**src/rtl/port_stream_bridge_pkg.sv**
```systemverilog
// Shared constants and helpers for the CPU-port to valid/ready stream bridge.
// Holds the status/control bit map, the data width and the status word packer.
package port_pkg;

    localparam int DATA_W = 16;

    localparam int ST_RX_AVAIL   = 0;
    localparam int ST_TX_FULL    = 1;
    localparam int ST_TX_EMPTY   = 2;
    localparam int ST_RX_UNDER   = 3;
    localparam int ST_TX_OVER    = 4;
    localparam int ST_RX_CNT_LSB = 8;
    localparam int ST_TX_CNT_LSB = 12;

    localparam int CTL_IS_CTRL  = 15;
    localparam int CTL_CLR      = 0;
    localparam int CTL_FLUSH_TX = 1;
    localparam int CTL_FLUSH_RX = 2;

    function automatic logic depth_ok(input int depth);
        return (depth == 2) || (depth == 4) || (depth == 8);
    endfunction

    // Bits [7:5] are reserved and always read as zero.
    function automatic logic [DATA_W-1:0] pack_status(
        input logic       rx_avail,
        input logic       tx_full,
        input logic       tx_empty,
        input logic       rx_under,
        input logic       tx_over,
        input logic [3:0] rx_count,
        input logic [3:0] tx_count
    );
        logic [DATA_W-1:0] s;
        s                       = 16'h0000;
        s[ST_RX_AVAIL]          = rx_avail;
        s[ST_TX_FULL]           = tx_full;
        s[ST_TX_EMPTY]          = tx_empty;
        s[ST_RX_UNDER]          = rx_under;
        s[ST_TX_OVER]           = tx_over;
        s[ST_RX_CNT_LSB +: 4]   = rx_count;
        s[ST_TX_CNT_LSB +: 4]   = tx_count;
        return s;
    endfunction

endpackage

```
**src/rtl/port_stream_bridge_if.sv**
```systemverilog
// Bus bundle between the CPU port / stream environment and the bridge.
// The master side is the CPU plus stream peers; the slave side is the bridge.
interface port_stream_bridge_if;
    import port_pkg::*;

    logic [DATA_W-1:0] cpu_data;
    logic [DATA_W-1:0] cpu_ctrl;
    logic              inform_write;
    logic              inform_read;
    logic [DATA_W-1:0] dev_data;
    logic [DATA_W-1:0] dev_status;
    logic [DATA_W-1:0] tx_data;
    logic              tx_valid;
    logic              tx_ready;
    logic [DATA_W-1:0] rx_data;
    logic              rx_valid;
    logic              rx_ready;

    modport master (
        output cpu_data, cpu_ctrl, inform_write, inform_read,
        output tx_ready, rx_data, rx_valid,
        input  dev_data, dev_status, tx_data, tx_valid, rx_ready
    );

    modport slave (
        input  cpu_data, cpu_ctrl, inform_write, inform_read,
        input  tx_ready, rx_data, rx_valid,
        output dev_data, dev_status, tx_data, tx_valid, rx_ready
    );

endinterface

```
**src/rtl/port_stream_bridge_fifo.sv**
```systemverilog
// Synchronous first-word-fall-through FIFO used for both bridge directions.
// Pointers wrap modulo DEPTH (a power of two); occupancy is a separate counter.
module port_fifo
    import port_pkg::*;
#(
    parameter int  DEPTH = 8,
    localparam int AW    = $clog2(DEPTH),
    localparam int CW    = AW + 1
) (
    input  logic              clk,
    input  logic              reset,
    input  logic              push,
    input  logic [DATA_W-1:0] push_data,
    input  logic              pop,
    input  logic              flush,
    output logic [DATA_W-1:0] head,
    output logic [CW-1:0]     count,
    output logic              full,
    output logic              empty
);

    logic [DATA_W-1:0] mem_r [DEPTH];
    logic [AW-1:0]     wr_ptr_r;
    logic [AW-1:0]     rd_ptr_r;
    logic [CW-1:0]     count_r;
    logic              push_ok_s;
    logic              pop_ok_s;

    // Flags, qualified push/pop and the zero-when-empty head word.
    always_comb begin
        empty     = (count_r == CW'(0));
        full      = (count_r == CW'(DEPTH));
        count     = count_r;
        // A push into a full FIFO is only legal alongside a pop; flush beats both.
        push_ok_s = push & (~full | pop) & ~flush;
        pop_ok_s  = pop & ~empty & ~flush;
        if (empty) begin
            head = {DATA_W{1'b0}};
        end else begin
            head = mem_r[rd_ptr_r];
        end
    end

    // Pointer and occupancy state.
    always_ff @(posedge clk) begin
        if (reset || flush) begin
            wr_ptr_r <= {AW{1'b0}};
            rd_ptr_r <= {AW{1'b0}};
            count_r  <= {CW{1'b0}};
        end else begin
            if (push_ok_s) begin
                wr_ptr_r <= wr_ptr_r + AW'(1);
            end
            if (pop_ok_s) begin
                rd_ptr_r <= rd_ptr_r + AW'(1);
            end
            case ({push_ok_s, pop_ok_s})
                2'b10:   count_r <= count_r + CW'(1);
                2'b01:   count_r <= count_r - CW'(1);
                default: count_r <= count_r;
            endcase
        end
    end

    // Storage array; contents are don't-care whenever count says so.
    always_ff @(posedge clk) begin
        if (push_ok_s) begin
            mem_r[wr_ptr_r] <= push_data;
        end
    end

endmodule

```
**src/rtl/port_stream_bridge.sv**
```systemverilog
// Device-side responder for one CPU I/O port: CPU writes feed a TX stream,
// an RX stream feeds CPU reads, with a status word mirrored back to the CPU.
module port_stream_bridge
    import port_pkg::*;
#(
    parameter int TX_DEPTH = 8,
    parameter int RX_DEPTH = 8
) (
    input  logic                 clk,
    input  logic                 reset,
    port_stream_bridge_if.slave  bus
);

    localparam int TX_CW = $clog2(TX_DEPTH) + 1;
    localparam int RX_CW = $clog2(RX_DEPTH) + 1;

    generate
        if (!depth_ok(TX_DEPTH) || !depth_ok(RX_DEPTH)) begin : g_bad_depth
            $error("port_stream_bridge: TX_DEPTH and RX_DEPTH must be 2, 4 or 8");
        end
    endgenerate

    logic              data_wr_s;
    logic              ctrl_wr_s;
    logic              clr_s;
    logic              flush_tx_s;
    logic              flush_rx_s;
    logic              tx_beat_s;
    logic              tx_push_s;
    logic              rx_beat_s;
    logic              rx_pop_s;
    logic              tx_over_set_s;
    logic              rx_under_set_s;
    logic [DATA_W-1:0] tx_head_s;
    logic [DATA_W-1:0] rx_head_s;
    logic [TX_CW-1:0]  tx_count_s;
    logic [RX_CW-1:0]  rx_count_s;
    logic              tx_full_s;
    logic              tx_empty_s;
    logic              rx_full_s;
    logic              rx_empty_s;
    logic              tx_over_r;
    logic              rx_under_r;
    logic              unused_ctrl_s;

    assign unused_ctrl_s = ^bus.cpu_ctrl[14:3];

    // Write decode and the per-cycle transfer/flag events.
    always_comb begin
        data_wr_s      = bus.inform_write & ~bus.cpu_ctrl[CTL_IS_CTRL];
        ctrl_wr_s      = bus.inform_write &  bus.cpu_ctrl[CTL_IS_CTRL];
        clr_s          = ctrl_wr_s & bus.cpu_ctrl[CTL_CLR];
        flush_tx_s     = ctrl_wr_s & bus.cpu_ctrl[CTL_FLUSH_TX];
        flush_rx_s     = ctrl_wr_s & bus.cpu_ctrl[CTL_FLUSH_RX];
        tx_beat_s      = ~tx_empty_s & bus.tx_ready;
        // A full TX still accepts a word when the head leaves in the same cycle.
        tx_push_s      = data_wr_s & (~tx_full_s | tx_beat_s);
        tx_over_set_s  = data_wr_s & tx_full_s & ~tx_beat_s;
        rx_beat_s      = bus.rx_valid & ~rx_full_s;
        // Emptiness is judged on registered state, so a same-cycle RX beat cannot serve this read.
        rx_pop_s       = bus.inform_read & ~rx_empty_s;
        rx_under_set_s = bus.inform_read & rx_empty_s;
    end

    port_fifo #(.DEPTH(TX_DEPTH)) u_tx_fifo (
        .clk       (clk),
        .reset     (reset),
        .push      (tx_push_s),
        .push_data (bus.cpu_data),
        .pop       (tx_beat_s),
        .flush     (flush_tx_s),
        .head      (tx_head_s),
        .count     (tx_count_s),
        .full      (tx_full_s),
        .empty     (tx_empty_s)
    );

    port_fifo #(.DEPTH(RX_DEPTH)) u_rx_fifo (
        .clk       (clk),
        .reset     (reset),
        .push      (rx_beat_s),
        .push_data (bus.rx_data),
        .pop       (rx_pop_s),
        .flush     (flush_rx_s),
        .head      (rx_head_s),
        .count     (rx_count_s),
        .full      (rx_full_s),
        .empty     (rx_empty_s)
    );

    // Sticky error flags; a same-cycle setting event wins over the clear.
    always_ff @(posedge clk) begin
        if (reset) begin
            tx_over_r  <= 1'b0;
            rx_under_r <= 1'b0;
        end else begin
            tx_over_r  <= (tx_over_r  & ~clr_s) | tx_over_set_s;
            rx_under_r <= (rx_under_r & ~clr_s) | rx_under_set_s;
        end
    end

    // Every output is a pure function of flops, so none has an input-to-output path.
    always_comb begin
        bus.tx_valid   = ~tx_empty_s;
        bus.tx_data    = tx_head_s;
        bus.rx_ready   = ~rx_full_s;
        bus.dev_data   = rx_head_s;
        bus.dev_status = pack_status(~rx_empty_s, tx_full_s, tx_empty_s,
                                     rx_under_r, tx_over_r,
                                     4'(rx_count_s), 4'(tx_count_s));
    end

endmodule
```
**src/flat_wrapper.sv**
```systemverilog
// flat-port wrapper written by rule: the top's interface ports become plain ports
module port_stream_bridge_flat import port_pkg::*;
#(
    parameter int TX_DEPTH = 8,
    parameter int RX_DEPTH = 8
)
  (clk, reset, bus_cpu_data, bus_cpu_ctrl, bus_inform_write, bus_inform_read, bus_tx_ready, bus_rx_data, bus_rx_valid, bus_dev_data, bus_dev_status, bus_tx_data, bus_tx_valid, bus_rx_ready);
  port_stream_bridge_if bus_i ();
  input  logic clk;
  input  logic reset;
  input wire logic [$bits(bus_i.cpu_data)-1:0] bus_cpu_data;
  input wire logic [$bits(bus_i.cpu_ctrl)-1:0] bus_cpu_ctrl;
  input wire logic [$bits(bus_i.inform_write)-1:0] bus_inform_write;
  input wire logic [$bits(bus_i.inform_read)-1:0] bus_inform_read;
  input wire logic [$bits(bus_i.tx_ready)-1:0] bus_tx_ready;
  input wire logic [$bits(bus_i.rx_data)-1:0] bus_rx_data;
  input wire logic [$bits(bus_i.rx_valid)-1:0] bus_rx_valid;
  output wire logic [$bits(bus_i.dev_data)-1:0] bus_dev_data;
  output wire logic [$bits(bus_i.dev_status)-1:0] bus_dev_status;
  output wire logic [$bits(bus_i.tx_data)-1:0] bus_tx_data;
  output wire logic [$bits(bus_i.tx_valid)-1:0] bus_tx_valid;
  output wire logic [$bits(bus_i.rx_ready)-1:0] bus_rx_ready;
  assign bus_i.cpu_data = bus_cpu_data;
  assign bus_i.cpu_ctrl = bus_cpu_ctrl;
  assign bus_i.inform_write = bus_inform_write;
  assign bus_i.inform_read = bus_inform_read;
  assign bus_i.tx_ready = bus_tx_ready;
  assign bus_i.rx_data = bus_rx_data;
  assign bus_i.rx_valid = bus_rx_valid;
  assign bus_dev_data = bus_i.dev_data;
  assign bus_dev_status = bus_i.dev_status;
  assign bus_tx_data = bus_i.tx_data;
  assign bus_tx_valid = bus_i.tx_valid;
  assign bus_rx_ready = bus_i.rx_ready;
  port_stream_bridge #(.TX_DEPTH(TX_DEPTH), .RX_DEPTH(RX_DEPTH)) u_core (.clk(clk), .reset(reset), .bus(bus_i));
endmodule
```
**config.mk**
```make
export PLATFORM = asap7
export DESIGN_NAME = port_stream_bridge_flat
export DESIGN_NICKNAME = d
export VERILOG_FILES = /design/src/rtl/port_stream_bridge_pkg.sv /design/src/rtl/port_stream_bridge_if.sv /design/src/rtl/port_stream_bridge_fifo.sv /design/src/rtl/port_stream_bridge.sv /design/src/flat_wrapper.sv
export SDC_FILE = /design/constraint.sdc
export NUM_CORES = 1
export LEC_CHECK = 0
export BUFFER_PORTS_ARGS = -buffer_cell BUFx2_ASAP7_75t_R
export CAP_MARGIN = 20
export CORE_MARGIN = 1.2
export CORE_UTILIZATION = 35
export CORNER = WC
export CTS_BUF_LIST = BUFx2_ASAP7_75t_R
export DETAILED_ROUTE_END_ITERATION = 12
export PLACE_DENSITY = 0.52
export SLEW_MARGIN = 20
export SYNTH_ARGS = -nofsm -noshare
export SYNTH_HDL_FRONTEND = slang
export SYNTH_SLANG_ARGS = --single-unit
```
**constraint.sdc**
```tcl
# times in ps, capacitances in fF
create_clock -name clk -period 520 [get_ports clk]
set_input_delay 104 -clock clk [delete_from_list [all_inputs] [get_ports clk]]
set_output_delay 104 -clock clk [all_outputs]
set_load 2 [all_outputs]
```
# --- Word level (Yosys, flattened, before mapping) ---
# Memories as Yosys holds them, arrays and structs flattened. A register that Yosys moved wholly into a read port is not among the register bits.
# Index checks and enable logic that the tools add are counted.
word_totals:
  mem_bits_rw: 256
  mem_count: 2
  register_bits: 22
  word_cells: 77
  out_inout_bits: 50
op_classes:
  add_sub_neg: 8
  mux: 12
  reduce_logical: 6
  eq_ne: 6
  n_bitwise: 35
memory_table:
  columns: ["name", "depth", "width", "read_ports", "rd_clocked_by_memory_dff", "write_ports", "line_no", "rtl"]
  rows:
  - ["u_core.u_rx_fifo.mem_r", 8, 16, 1, 1, 1, "port_stream_bridge_fifo.sv:22", "logic [DATA_W-1:0] mem_r [DEPTH];"]
  - ["u_core.u_tx_fifo.mem_r", 8, 16, 1, 1, 1, "port_stream_bridge_fifo.sv:22", null]
ops:
  columns: ["operator", "count"]
  rows:
  - ["$mux W16", 2]
  - ["$and A1 B1 Y1", 22]
  - ["$pmux W4 S2", 2]
  - ["$add A3 B1 Y3 const B", 4]
  - ["$mux W3", 4]
  - ["$not A1 Y1", 9]
  - ["$add A4 B1 Y4 const B", 2]
  - ["$eq A4 B4 Y1 const B", 2]
  - ["$logic_not A4 Y1", 2]
  - ["$sub A4 B1 Y4 const B", 2]
  - ["$eq A2 B1 Y1 const B", 2]
  - ["$eq A2 B2 Y1 const B", 2]
  - ["$mux W1", 4]
  - ["$or A1 B1 Y1", 4]
  - ["$reduce_bool A2 Y1", 2]
  - ["$logic_or A1 B1 Y1", 2]

# --- Logic depth before layout (Yosys ltp) ---
# Gate-level depths: netlist of the first run.
logic_depth:
  depth_word: 9
  depth_mapped: 10

# --- By module ---
# From an unflattened synthesis of the first run, not the netlist that was laid out.
unflattened:
  hier_cells: 1638
  area_unflattened_um2: 204.893
by_module_without_submodules:
  columns: ["mod", "instances", "cells_each", "area_each_um2"]
  rows:
  - ["port_fifo", 2, 803, 100.923]
  - ["port_stream_bridge", 1, 32, 3.047]

# --- Worst setup path before layout of the first run ---
# OpenSTA, ideal clock, no wires.
synth_path:
  kind: "register -> register"
  startpoint: "reg u_core.u_tx_fifo.count_r[0] (netlist: u_core.u_tx_fifo.count[0])"
  endpoint: "reg u_core.u_tx_fifo.count_r[2] (netlist: u_core.u_tx_fifo.count[2])"
  t_required_ps: 491.5
  arrival_ps: 474.1
  setup_slack_ps: 17.4
  stages_incl_launch_ff: 11
  period_less_slack_ps: 502.6
  path_cell_list: "DFFHQNx1 > AND4x1 > BUFx3 > NOR2x1 > AND2x2 > FAx1 > INVx1 > OR2x2 > OA33x2 > XNOR2x2 > AND2x2"
synth_between:
  elab_chain_len: 9
  elab_cells_between_ends: 17
  classes_between: "add/sub: 2; eq/ne: 3; mux: 1; bitwise: 9; reduce/logical: 2"
synth_lines:
  columns: ["item", "line_no", "rtl"]
  rows:
  - ["start, declared", "port_stream_bridge_fifo.sv:25", "logic [CW-1:0] count_r;"]
  - ["start signal, assigned", "port_stream_bridge_fifo.sv:49", "count_r <= {CW{1'b0}};"]
  - ["start signal, assigned", "port_stream_bridge_fifo.sv:58", "2'b10: count_r <= count_r + CW'(1);"]
  - ["start signal, assigned", "port_stream_bridge_fifo.sv:59", "2'b01: count_r <= count_r - CW'(1);"]
  - ["$logic_not A4 Y1 *", "port_stream_bridge_fifo.sv:31", "empty = (count_r == CW'(0));"]
  - ["net u_core.tx_empty_s", "port_stream_bridge.sv:39", "logic tx_empty_s;"]
  - ["$not A1 Y1 *", "port_stream_bridge_fifo.sv:36, port_stream_bridge.sv:55", null]
  - ["$and A1 B1 Y1", "port_stream_bridge.sv:55", "tx_beat_s = ~tx_empty_s & bus.tx_ready;"]
  - ["$or A1 B1 Y1", "port_stream_bridge_fifo.sv:35, port_stream_bridge.sv:57", null]
  - ["$and A1 B1 Y1", "port_stream_bridge.sv:57", "tx_push_s = data_wr_s & (~tx_full_s | tx_beat_s);"]
  - ["$and A1 B1 Y1 (2 in series)", "port_stream_bridge_fifo.sv:35", "push_ok_s = push & (~full | pop) & ~flush;"]
  - ["$eq A2 B1 Y1 / $eq A2 B2 Y1 (equally long branches)", "port_stream_bridge_fifo.sv:57", "case ({push_ok_s, pop_ok_s})"]
  - ["$pmux W4 S2 / $reduce_bool A2 Y1 (equally long branches)", null, null]
# Mark *: on every way through the listed nets, which the timed path passes. The rest lies on a longest branch.
# A chain may end at the register's enable or synchronous reset.

==> results of run 1 <==
## timing repair
action	CTS	global route
gates resized for setup	114	34
pin swaps	23	10
endpoints found under the hold margin	259	192
endpoints found under the setup margin	35	37
setup buffers	16	9
cloned	7	2
hold buffers	57	28
## power breakdown
part / switching (mW) / internal, mW / leakage [nW] / total, mW
Clock: 0.188 / 0.132 / 89.8 / 0.321
Sequential: 0.0655 / 0.655 / 910 / 0.722
Combinational: 0.238 / 0.339 / 1800 / 0.578
Total: 0.492 / 1.13 / 2790 / 1.62
## layout by cell type (no fill, tap or decap), types with 2 or more instances in the layout
cell,count
OR5x1,4
AO21x2,28
INVx2,13
OAI21x1,18
BUFx2,256
AND3x4,2
OR3x1,73
XOR2x2,2
NAND2x1,265
NOR2x1,134
AND4x2,8
BUFx3,42
AO21x1,105
INVx1,155
BUFx5,2
AND2x2,9
DFFHQNx3,2
BUFx6f,31
NAND3x2,2
AND4x1,3
OA211x2,132
AND3x1,45
OA21x2,115
NAND2x2,2
TIELOx1,3
DFFHQNx1,282
FAx1,2
AND3x2,3
AND5x1,3
OR2x2,5
OR4x1,5
BUFx4f,3
XNOR2x2,6
BUFx12f,21
## per-layer routing
layer / part of all wire / vias up / GRT usage
M4: 0.068 / 125 / 0.0196
M2: 0.43 / 7358 / 0.168
M3: 0.47 / 478 / 0.142
M1: - / 5517 / -
M5: 0.030 / 0 / 0.0186
M6: 0 / 0 / 0
M7: 0 / - / 0
## metrics by stage
step	TNS [ps]	total power, mW
after floorplan	0	1.13
after global placement	0	1.22
after detailed placement	0	1.23
after CTS	-4220	1.61
after global routing	-5137	1.69
final	-3781	1.62
## kinds of logic (layout without fill, tap and decap cells)
group | after synthesis | count (layout)
compound gates | 404 | 404
xor+xnor | 8 | 8
fa+ha+maj | 2 | 2
buf+inv | 276 | 524
flops | 284 | 284
other cells | 1 | 3
simple gates | 566 | 566
## registers in the layout (all words and copies together), names as in the netlist, named ones only
register,cells
u_core.u_rx_fifo.rd_ptr_r,3
u_core.u_rx_fifo.mem_r,128
u_core.u_rx_fifo.wr_ptr_r,3
u_core.tx_over_r,1
u_core.u_tx_fifo.rd_ptr_r,3
u_core.u_tx_fifo.count,4
u_core.u_rx_fifo.count,4
u_core.u_tx_fifo.mem_r,128
u_core.rx_under_r,1
u_core.u_tx_fifo.wr_ptr_r,3
## final timing paths
path | start | end | cells past startpoint
min | bus_cpu_ctrl[0] | u_core.tx_over_r | 5
max | flop | bus_tx_data[9] | 6
max reg2reg | u_core.u_tx_fifo.count[0] | u_core.u_tx_fifo.mem_r[3][10] | 9
min reg2reg | u_core.u_tx_fifo.mem_r[6][8] | u_core.u_tx_fifo.mem_r[6][8] | 1
## worst max-delay path: stages, from the launching register on
cell	delay (ps)
DFFHQNx3	128
BUFx12f	42
BUFx6f	41
OA211x2	52
OR3x1	48
AND3x1	27
BUFx2	33
## area by class of cell
class / instances / area share
timing repair buffer: 268 / 0.119
inverter: 158 / 0.0312
tie: 3 / 0.000587
sequential: 284 / 0.371
clock inverter: 11 / 0.00287
tap: 172 / 0.0224
multi-input combinational: 980 / 0.425
clock buffer: 87 / 0.0284
==> results.md, run 1 <==
* Status: complete, but fails checks
* Failing checks: setup timing
* Root buf cell: BUFx2
* Endpoint class of the critical path: primary output
* Io pins at 104
* Area delta synth->final at 14.6%
* Top cells by count, synth: DFFHQNx1 (284), NAND2x1 (267), INVx1 (158), NOR2x1 (134), OA211x2 (132)
* Routed WL at 4090 um
* Pin count of the biggest net entering global routing at 33
* Setup Skew at 15.8 ps
* Multi-input gate area at 95.0 um^2
* HPWL after detailed placement at 2390 um
* Starting Density at 0.357
* Ys flop type: DFFHQNx1
* Worst Hold Class: in2reg
* Global Route Usage Sum at 0.0716
* WL M3 at 1930 um
* R2R setup slack at 20 ps
* Synth area leader: DFFHQNx1
* Final min period at 647 ps
* Pwr/cell area at 7250 nW/um^2
* Final net count at 1804
* Worst-Skew Late Latency at 164 ps
* Die Wd at 26.0 um
* Reg area at 82.9 um^2
* CTS tree: done
* # port buffers at 88
* Syn avg cell area at 0.127 um^2
* Max-slew headroom at 0.583
* Slew at the pin closest to its max-slew limit at 133 ps
* DP Area at 202 um^2
* Synthesized instance count at 1541
* Share of cells above drive strength 1 at 0.385
* Adder-cell share of the synthesized area at 0.00209
* Final cell count without fillers at 1963
* Dpl ws at 14.5 ps
* H-tree depth at 2
* Avg WL per Cell at 2.08 um
* CP Data Required Time at 416 ps
* First-pass GRT wire length at 6240 um
* Max-slew violations at 0
* RSZ-0062 raised after global routing: yes
* Compound-Gate Fraction of Synth Area at 0.216
* Mapped cell area at 195 um^2
* Synth Register Bits at 284
* M4 wire length at 276 um
* YS warnings at 1
* Die height at 26.0 um
* Fill cell count at 2747
* Ant diodes at 0
* Gpl congestion at 0.534
* TritonRoute pass-1 iters at 3
* Largest family of logic cells by synthesized area: simple AND/OR/NAND/NOR gates
* Final Util at 0.409
* Register area share after synthesis at 0.424
* Max-cap violations at 0
* Overflow after GRT at 0
* CTS buffer count at 53
* Initial DRC Count at 209
* CP arrival at 543 ps
* WS Path Type: reg2out
* Simple-gate share of the synthesized area at 0.259
* Worst Slack Setup Final at -127 ps
* Post-synth ARST share at 0
* Inst Count DP at 1748
* Number of cell rows at 86
* Synth top area share at 0.424
* Critical path startpoint category: flop
* Routed Antenna Nets at 0
* Crit Path Max Fanout at 16
* Design area at 224 um^2
* Fmax at 1550 MHz
* Count leader, synth: DFFHQNx1
* Clock Pin Slew Worst Setup and Hold Paths at 37 ps
* Final period util at 1.24
* WHS at 27.5 ps
* Number of global-route vias before repair at 12200
* Pleak at 2790 nW
* Max clock buf depth at 3
* CTS sink count at 284
* Wl on M2 at 1750 um
* Worst VDD drop at 1.43 mV
* Via density at 6.87
* DRC Markers at 0
* Setup Viol. Count Final at 34
* Total die area at 677 um^2
* Final Hold Viols at 0
* Core Area at 547 um^2
* Distinct cell type count after synthesis at 36
* Vias at 13500
* XOR/XNOR share of the synthesized area at 0.00657
* Ranking of synthesized cells by area: DFFHQNx1 (42%), NAND2x1 (12%), OA211x2 (7.9%)
Power figures use the tool's default switching activity.
==> run 2: changes to the inputs <==
==> constraint.sdc (replaced) <==
# times in ps, capacitances in fF
create_clock -name clk -period 640 [get_ports clk]
set_input_delay 128 -clock clk [delete_from_list [all_inputs] [get_ports clk]]
set_output_delay 128 -clock clk [all_outputs]
set_load 2 [all_outputs]
==> run 2 against run 1 <==
Compared with the run above:
- final cell count down 4.3%
- utilization down 1.6 points
- hold slack worse by 4.1 ps
- sequential share of layout area up 1.6 points
- global-route usage down 0.12 points
- critical path type unchanged
- clock skew up 6.8 ps
- non-clock buffer count down 86
- routed wire length down 1.5%
- clock power down 19%
- the flow still finishes with violations (setup timing)
- first-iteration DRC count down 5.7%
- via count down 1.8%
- total power down 22%
==> results.md, run 2 (synthesis results as in run 1) <==
* Setup Skew at 22.6 ps (+6.78 ps)
* Critical path startpoint category: flop
* Slew at the pin closest to its max-slew limit at 234 ps (+101 ps)
* Pleak at 2620 nW (-6.2%)
* Final min period at 665 ps
* Net Sw Frac at 0.309 (+0.00574)
* Routed Antenna Nets at 0 (unchanged)
* Initial DRC Count at 197 (-5.7%)
* Global Route Usage Sum at 0.0704 (-0.00120)
* H-tree depth at 2 (unchanged)
* First-pass GRT wire length at 6170 um (-1.2%)
* Total die area at 677 um^2 (unchanged)
* Routed WL at 4020 um (-1.5%)
* Max-cap violations at 0 (unchanged)
* DRC Markers at 0 (unchanged)
* Worst-Skew Late Latency at 168 ps (+4 ps)
* TritonRoute pass-1 iters at 4 (+1)
* # port buffers at 88 (unchanged)
* Pin count of the biggest net entering global routing at 34 (+3.0%)
* CP Data Required Time at 512 ps (+96 ps)
* RSZ-0062 raised after global routing: yes
* CTS sink count at 284 (unchanged)
* Inst Count DP at 1724 (-1.4%)
* Switching power total at 392 uW (-20%)
* Core Area at 547 um^2 (unchanged)
* Worst Slack Setup Final at -24.7 ps (+102 ps)
* Starting Density at 0.357 (unchanged)
* P_int at 875 uW (-22%)
* Worst Hold Launch: bus_inform_read
* WS Path Type: reg2out
* M4 wire length at 288 um (+4.3%)
* Avg WL per Cell at 2.14 um (+3.0%)
* Clock network power share at 0.206 (+0.008)
* Max-slew headroom at 0.269 (-0.314)
* Gpl congestion at 0.538 (+0.75%)
* Final Hold Viols at 0 (unchanged)
* CTS tree: done
* Flop pwr share at 0.463 (+0.018)
* Max clock buf depth at 3 (unchanged)
* Area delta synth->final at 9.95%
* Pwr/cell area at 5920 nW/um^2 (-18%)
* Ant diodes at 0 (unchanged)
* Die height at 26.0 um (unchanged)
* Worst hold endpoint: u_core.rx_under_r
* Via density at 7.04 (+2.6%)
* Comb pwr share at 0.331 (-0.026)
* Overflow after GRT at 0 (unchanged)
* Highest Signal Layer: M5
* Wl on M2 at 1770 um (+0.80%)
* Io pins at 104 (unchanged)
* Number of cell rows at 86 (unchanged)
* WL M3 at 1850 um (-4.2%)
* Crit Path Max Fanout at 24 (+8)
* CP arrival at 537 ps (-6 ps)
* Share of cells above drive strength 1 at 0.353 (-0.0318)
* Endpoint class of the critical path: primary output
* Max-slew violations at 0 (unchanged)
* Final Util at 0.392 (-0.0165)
* Failing checks: setup timing
* R2R Path End: u_core.u_tx_fifo.count[2]
* R2R setup slack at 116 ps (+96 ps)
* Worst hold path depth at 4 (-1)
* Worst Hold Class: in2reg
* Final cell count without fillers at 1878 (-4.3%)
* Largest registers: u_core.u_rx_fifo.mem_r: 128 flops, u_core.u_tx_fifo.mem_r: 128 flops
* Most common cell after layout, fill and taps aside: DFFHQNx1
* Number of global-route vias before repair at 11800 (-3.5%)
* Worst VDD drop at 1.34 mV (-6.3%)
* Fill cell count at 2685 (-2.3%)
* Fmax at 1500 MHz
* Clock Pin Slew Worst Setup and Hold Paths at 45 ps (+7 ps)
* R2R cell count at 10 (+1)
* Commonest non-fill, non-tap cells in the layout: DFFHQNx1 (282), NAND2x1 (265), BUFx2 (186)
* Die Wd at 26.0 um (unchanged)
* Setup Total Neg Slack at -603 ps (+3178 ps)
* FF-to-FF Start: u_core.u_tx_fifo.count[1]
* CTS buffer count at 54 (+1.9%)
* Root buf cell: BUFx2
* Setup Viol. Count Final at 32 (-5.9%)
* Status: complete, but fails checks
* Dpl ws at 78.9 ps (+64.4 ps)
* Final period util at 1.04
* HPWL after detailed placement at 2330 um (-2.3%)
* Vias at 13200 (-1.8%)
* Final net count at 1719 (-4.7%)
run 2: critical path: stages, from the launching register on:
cell and delay, ps:
DFFHQNx3 118, BUFx12f 44, BUFx12f 37, OA211x2 54, OR3x1 45, AND3x1 32, BUFx3 32
run 2: power groups by stage:
stage	logic, mW	registers [mW]	clock network (mW)
after floorplan	0.318	0.600	0
after global routing	0.445	0.592	0.287
after detailed placement	0.379	0.608	0
after CTS	0.414	0.588	0.269
final	0.421	0.588	0.261
after global placement	0.378	0.608	0
run 2: metal layers:
layer,vias up,track usage
M1,5345,-
M2,7281,0.168
M3,473,0.137
M4,130,0.0200
M5,0,0.0176
M6,0,0
M7,-,0
run 2: worst max path at each step:
stage	from	to	slack, ps
floorplan	u_core.u_tx_fifo.count[0]	u_core.u_tx_fifo.count[2]	137
global placement	flop	bus_dev_data[4]	82
detailed placement	bus_inform_write	u_core.u_rx_fifo.count[2]	79
CTS	flop	bus_tx_data[13]	-38
global route	flop	bus_tx_data[5]	-62
finish	flop	bus_tx_data[3]	-25
run 2: area by class of cell:
cell class	instances	area, um^2	area share
repair buffers	182	17.9	0.0835
clock inverters	18	1.08	0.00503
flip-flops and latches	284	82.9	0.386
multi-input cells	980	94.7	0.441
well taps	172	5.02	0.0234
inverters	158	6.94	0.0323
clock buffers	81	5.90	0.0275
tie cells	3	0.131	0.000612
run 2: metrics by stage:
| stage | hold WS [ps] | cell area (um^2) | power (mW) |
|---|---|---|---|
| after floorplan | 77.4 | 195 | 0.918 |
| after global placement | 79.3 | 200 | 0.986 |
| after detailed placement | 79.7 | 200 | 0.988 |
| after CTS | 0.0590 | 212 | 1.27 |
| after global routing | 2.68 | 215 | 1.32 |
| final | 23.3 | 215 | 1.27 |
run 2: what timing repair did:
| action | in CTS | in global routing |
|---|---|---|
| hold buffers | 29 | 7 |
| setup endpoints to repair | 33 | 33 |
| hold endpoints to repair | 150 | 49 |
| cloned | 2 | 3 |
| gates resized for setup | 79 | 23 |
| setup buffers | 6 | 8 |
| pin swaps | 16 | 9 |
==> run 3: changes to the inputs <==
--- a/config.mk
+++ b/config.mk
@@ -12,7 +12,7 @@
 export CORNER = WC
 export CTS_BUF_LIST = BUFx2_ASAP7_75t_R
 export DETAILED_ROUTE_END_ITERATION = 12
-export PLACE_DENSITY = 0.52
+export PLACE_DENSITY = 0.63
 export SLEW_MARGIN = 20
 export SYNTH_ARGS = -nofsm -noshare
 export SYNTH_HDL_FRONTEND = slang
==> run 3 against run 2 <==
Compared with the run above:
- the flow still finishes with violations (setup timing)
- clock skew is 5.0 ps lower
- final cell count is 0.16% higher
- highest routed layer unchanged
- largest cell class unchanged
- sequential power hardly changed
==> results.md, run 3 (synthesis results as in run 1) <==
* Design area at 216 um^2 (+0.59%)
* Avg WL per Cell at 2.09 um (-2.6%)
* Io pins at 104 (unchanged)
* Slowest CP cell: DFFHQNx3
* Max clock buf depth at 3 (unchanged)
* CP Data Required Time at 512 ps (about the same)
* TritonRoute pass-1 iters at 4 (unchanged)
* Crit-path cells: BUFx12f -> BUFx12f -> BUFx12f -> NAND2x1 -> OA211x2 -> OR3x1 -> AND3x1 -> BUFx3
* Max-slew headroom at 0.248 (-0.0206)
* Routed WL at 3930 um (-2.4%)
* Most frequent CP cell: BUFx12f
* Total die area at 677 um^2 (unchanged)
* DRC Markers at 0 (unchanged)
* Final net count at 1724 (+0.29%)
* Final period util at 1.05 (+0.00965)
* First-pass GRT wire length at 6160 um (-0.15%)
* Wl on M2 at 1600 um (-9.3%)
* H-tree depth at 2 (unchanged)
* RSZ-0062 raised after global routing: yes
* Die Wd at 26.0 um (unchanged)
* Setup Total Neg Slack at -688 ps (-84.9 ps)
* Vias at 13200 (+0.083%)
* HPWL after detailed placement at 2320 um (-0.46%)
* Initial DRC Count at 263 (+34%)
* WS Path Type: reg2out
* Final min period at 671 ps (+6.18 ps)
* Max incr delay on CP at 116 ps (-2 ps)
* Status: complete, but fails checks
* Total chip power at 1.28 mW (+0.79%)
* Critical path startpoint category: flop
* CTS sink count at 284 (unchanged)
* Worst-Skew Late Latency at 167 ps (about the same)
* Max-cap violations at 0 (unchanged)
* M4 wire length at 316 um (+9.7%)
* Die height at 26.0 um (unchanged)
* Overflow after GRT at 0 (unchanged)
* Top delay family on crit path: buffers and inverters
* Ant diodes at 0 (unchanged)
* Setup Skew at 17.6 ps (-5.02 ps)
* # port buffers at 88 (unchanged)
* Number of global-route vias before repair at 12100 (+2.8%)
* Share of cells above drive strength 1 at 0.354 (+0.00114)
* Core Area at 547 um^2 (unchanged)
* Largest registers: u_core.u_rx_fifo.mem_r: 128 flops, u_core.u_tx_fifo.mem_r: 128 flops
* Via density at 7.04 (about the same)
* Pleak at 2650 nW (+1.2%)
* Commonest non-fill, non-tap cells in the layout: DFFHQNx1 (282), NAND2x1 (265), BUFx2 (195)
* Slew at the pin closest to its max-slew limit at 240 ps (+6.58 ps)
* Root buf cell: BUFx2
* CTS buffer count at 53 (-1.9%)
* Starting Density at 0.357 (unchanged)
* Worst VDD drop at 1.34 mV (+0.36%)
* CTS tree: done
* Global Route Usage Sum at 0.0695 (-0.000900)
* Area delta synth->final at 10.6%
* Final Hold Viols at 0 (unchanged)
* Pin count of the biggest net entering global routing at 33 (-2.9%)
* Crit Path Max Fanout at 8 (-67%)
* Inst Count DP at 1724 (unchanged)
* Number of cell rows at 86 (unchanged)
* Worst Slack Setup Final at -30.9 ps (-6.18 ps)
* Gpl congestion at 0.529 (-1.5%)
* WL M3 at 1880 um (+1.6%)
* Most common cell after layout, fill and taps aside: DFFHQNx1
* Endpoint class of the critical path: primary output
* Routed Antenna Nets at 0 (unchanged)
* DP Area at 200 um^2 (-0.13%)
* Clock Pin Slew Worst Setup and Hold Paths at 35 ps (-9 ps)
* Fmax at 1490 MHz (-0.92%)
* Worst Path Buf+Inv at 4 (+1)
* Final cell count without fillers at 1881 (+0.16%)
* Worst Hold Class: in2reg
* Pwr/cell area at 5930 nW/um^2 (+0.20%)
* Failing checks: setup timing
* CP arrival at 543 ps (+6 ps)
* Setup Viol. Count Final at 32 (unchanged)
* Max-slew violations at 0 (unchanged)
-- run 3: metrics by stage --
stage	utilization	worst slack, ps	hold WS [ps]
after CTS	0.391	-42.4	6.08
after global placement	0.365	86.8	79.1
final	0.395	-30.9	24.3
after floorplan	-	137	77.4
after detailed placement	0.365	81.6	79.7
after global routing	0.395	-66.3	0.174
-- run 3: power breakdown --
group          internal [mW]  leakage, nW  switching (mW)
Clock                  0.105         89.6           0.155
Combinational          0.247         1650           0.184
Sequential             0.533          910          0.0539
Total                  0.884         2650           0.393
-- run 3: layout make-up --
cell class,count,area [um^2]
Multi-Input combinational cell,980,94.7
Clock buffer,83,6.05
Tap cell,172,5.02
Timing Repair Buffer,188,19.3
Sequential cell,284,82.9
Inverter,158,6.93
Fill cell,2613,331
Clock inverter,13,0.846
Tie cell,3,0.131
-- run 3: routing by layer --
layer / global-route usage / part of all wire
M7: 0 / 0
M6: 0 / 0
M5: 0.0183 / 0.032
M4: 0.0204 / 0.080
M3: 0.139 / 0.48
M2: 0.160 / 0.41
-- run 3: worst min-delay path: stages --
cell and delay (ps):
BUFx2 26, INVx1 19, OA22x2 30, NOR2x1 11
-- run 3: worst paths after layout --
check,start,end,slack [ps],cells past startpoint
max reg2reg,u_core.u_rx_fifo.count[1],u_core.u_rx_fifo.mem_r[2][10],128,7
max,flop,bus_tx_data[13],-31,8
min reg2reg,u_core.u_tx_fifo.mem_r[6][5],u_core.u_tx_fifo.mem_r[6][5],79,1
min,bus_inform_read,u_core.rx_under_r,24,4
-- run 3: what timing repair did --
item | in CTS | in global routing
setup buffers | 10 | 4
hold endpoints to repair | 221 | 5
cloned | 5 | 5
setup endpoints to repair | 33 | 33
gates resized for setup | 81 | 29
hold buffers | 35 | 2
pin swaps | 15 | 18
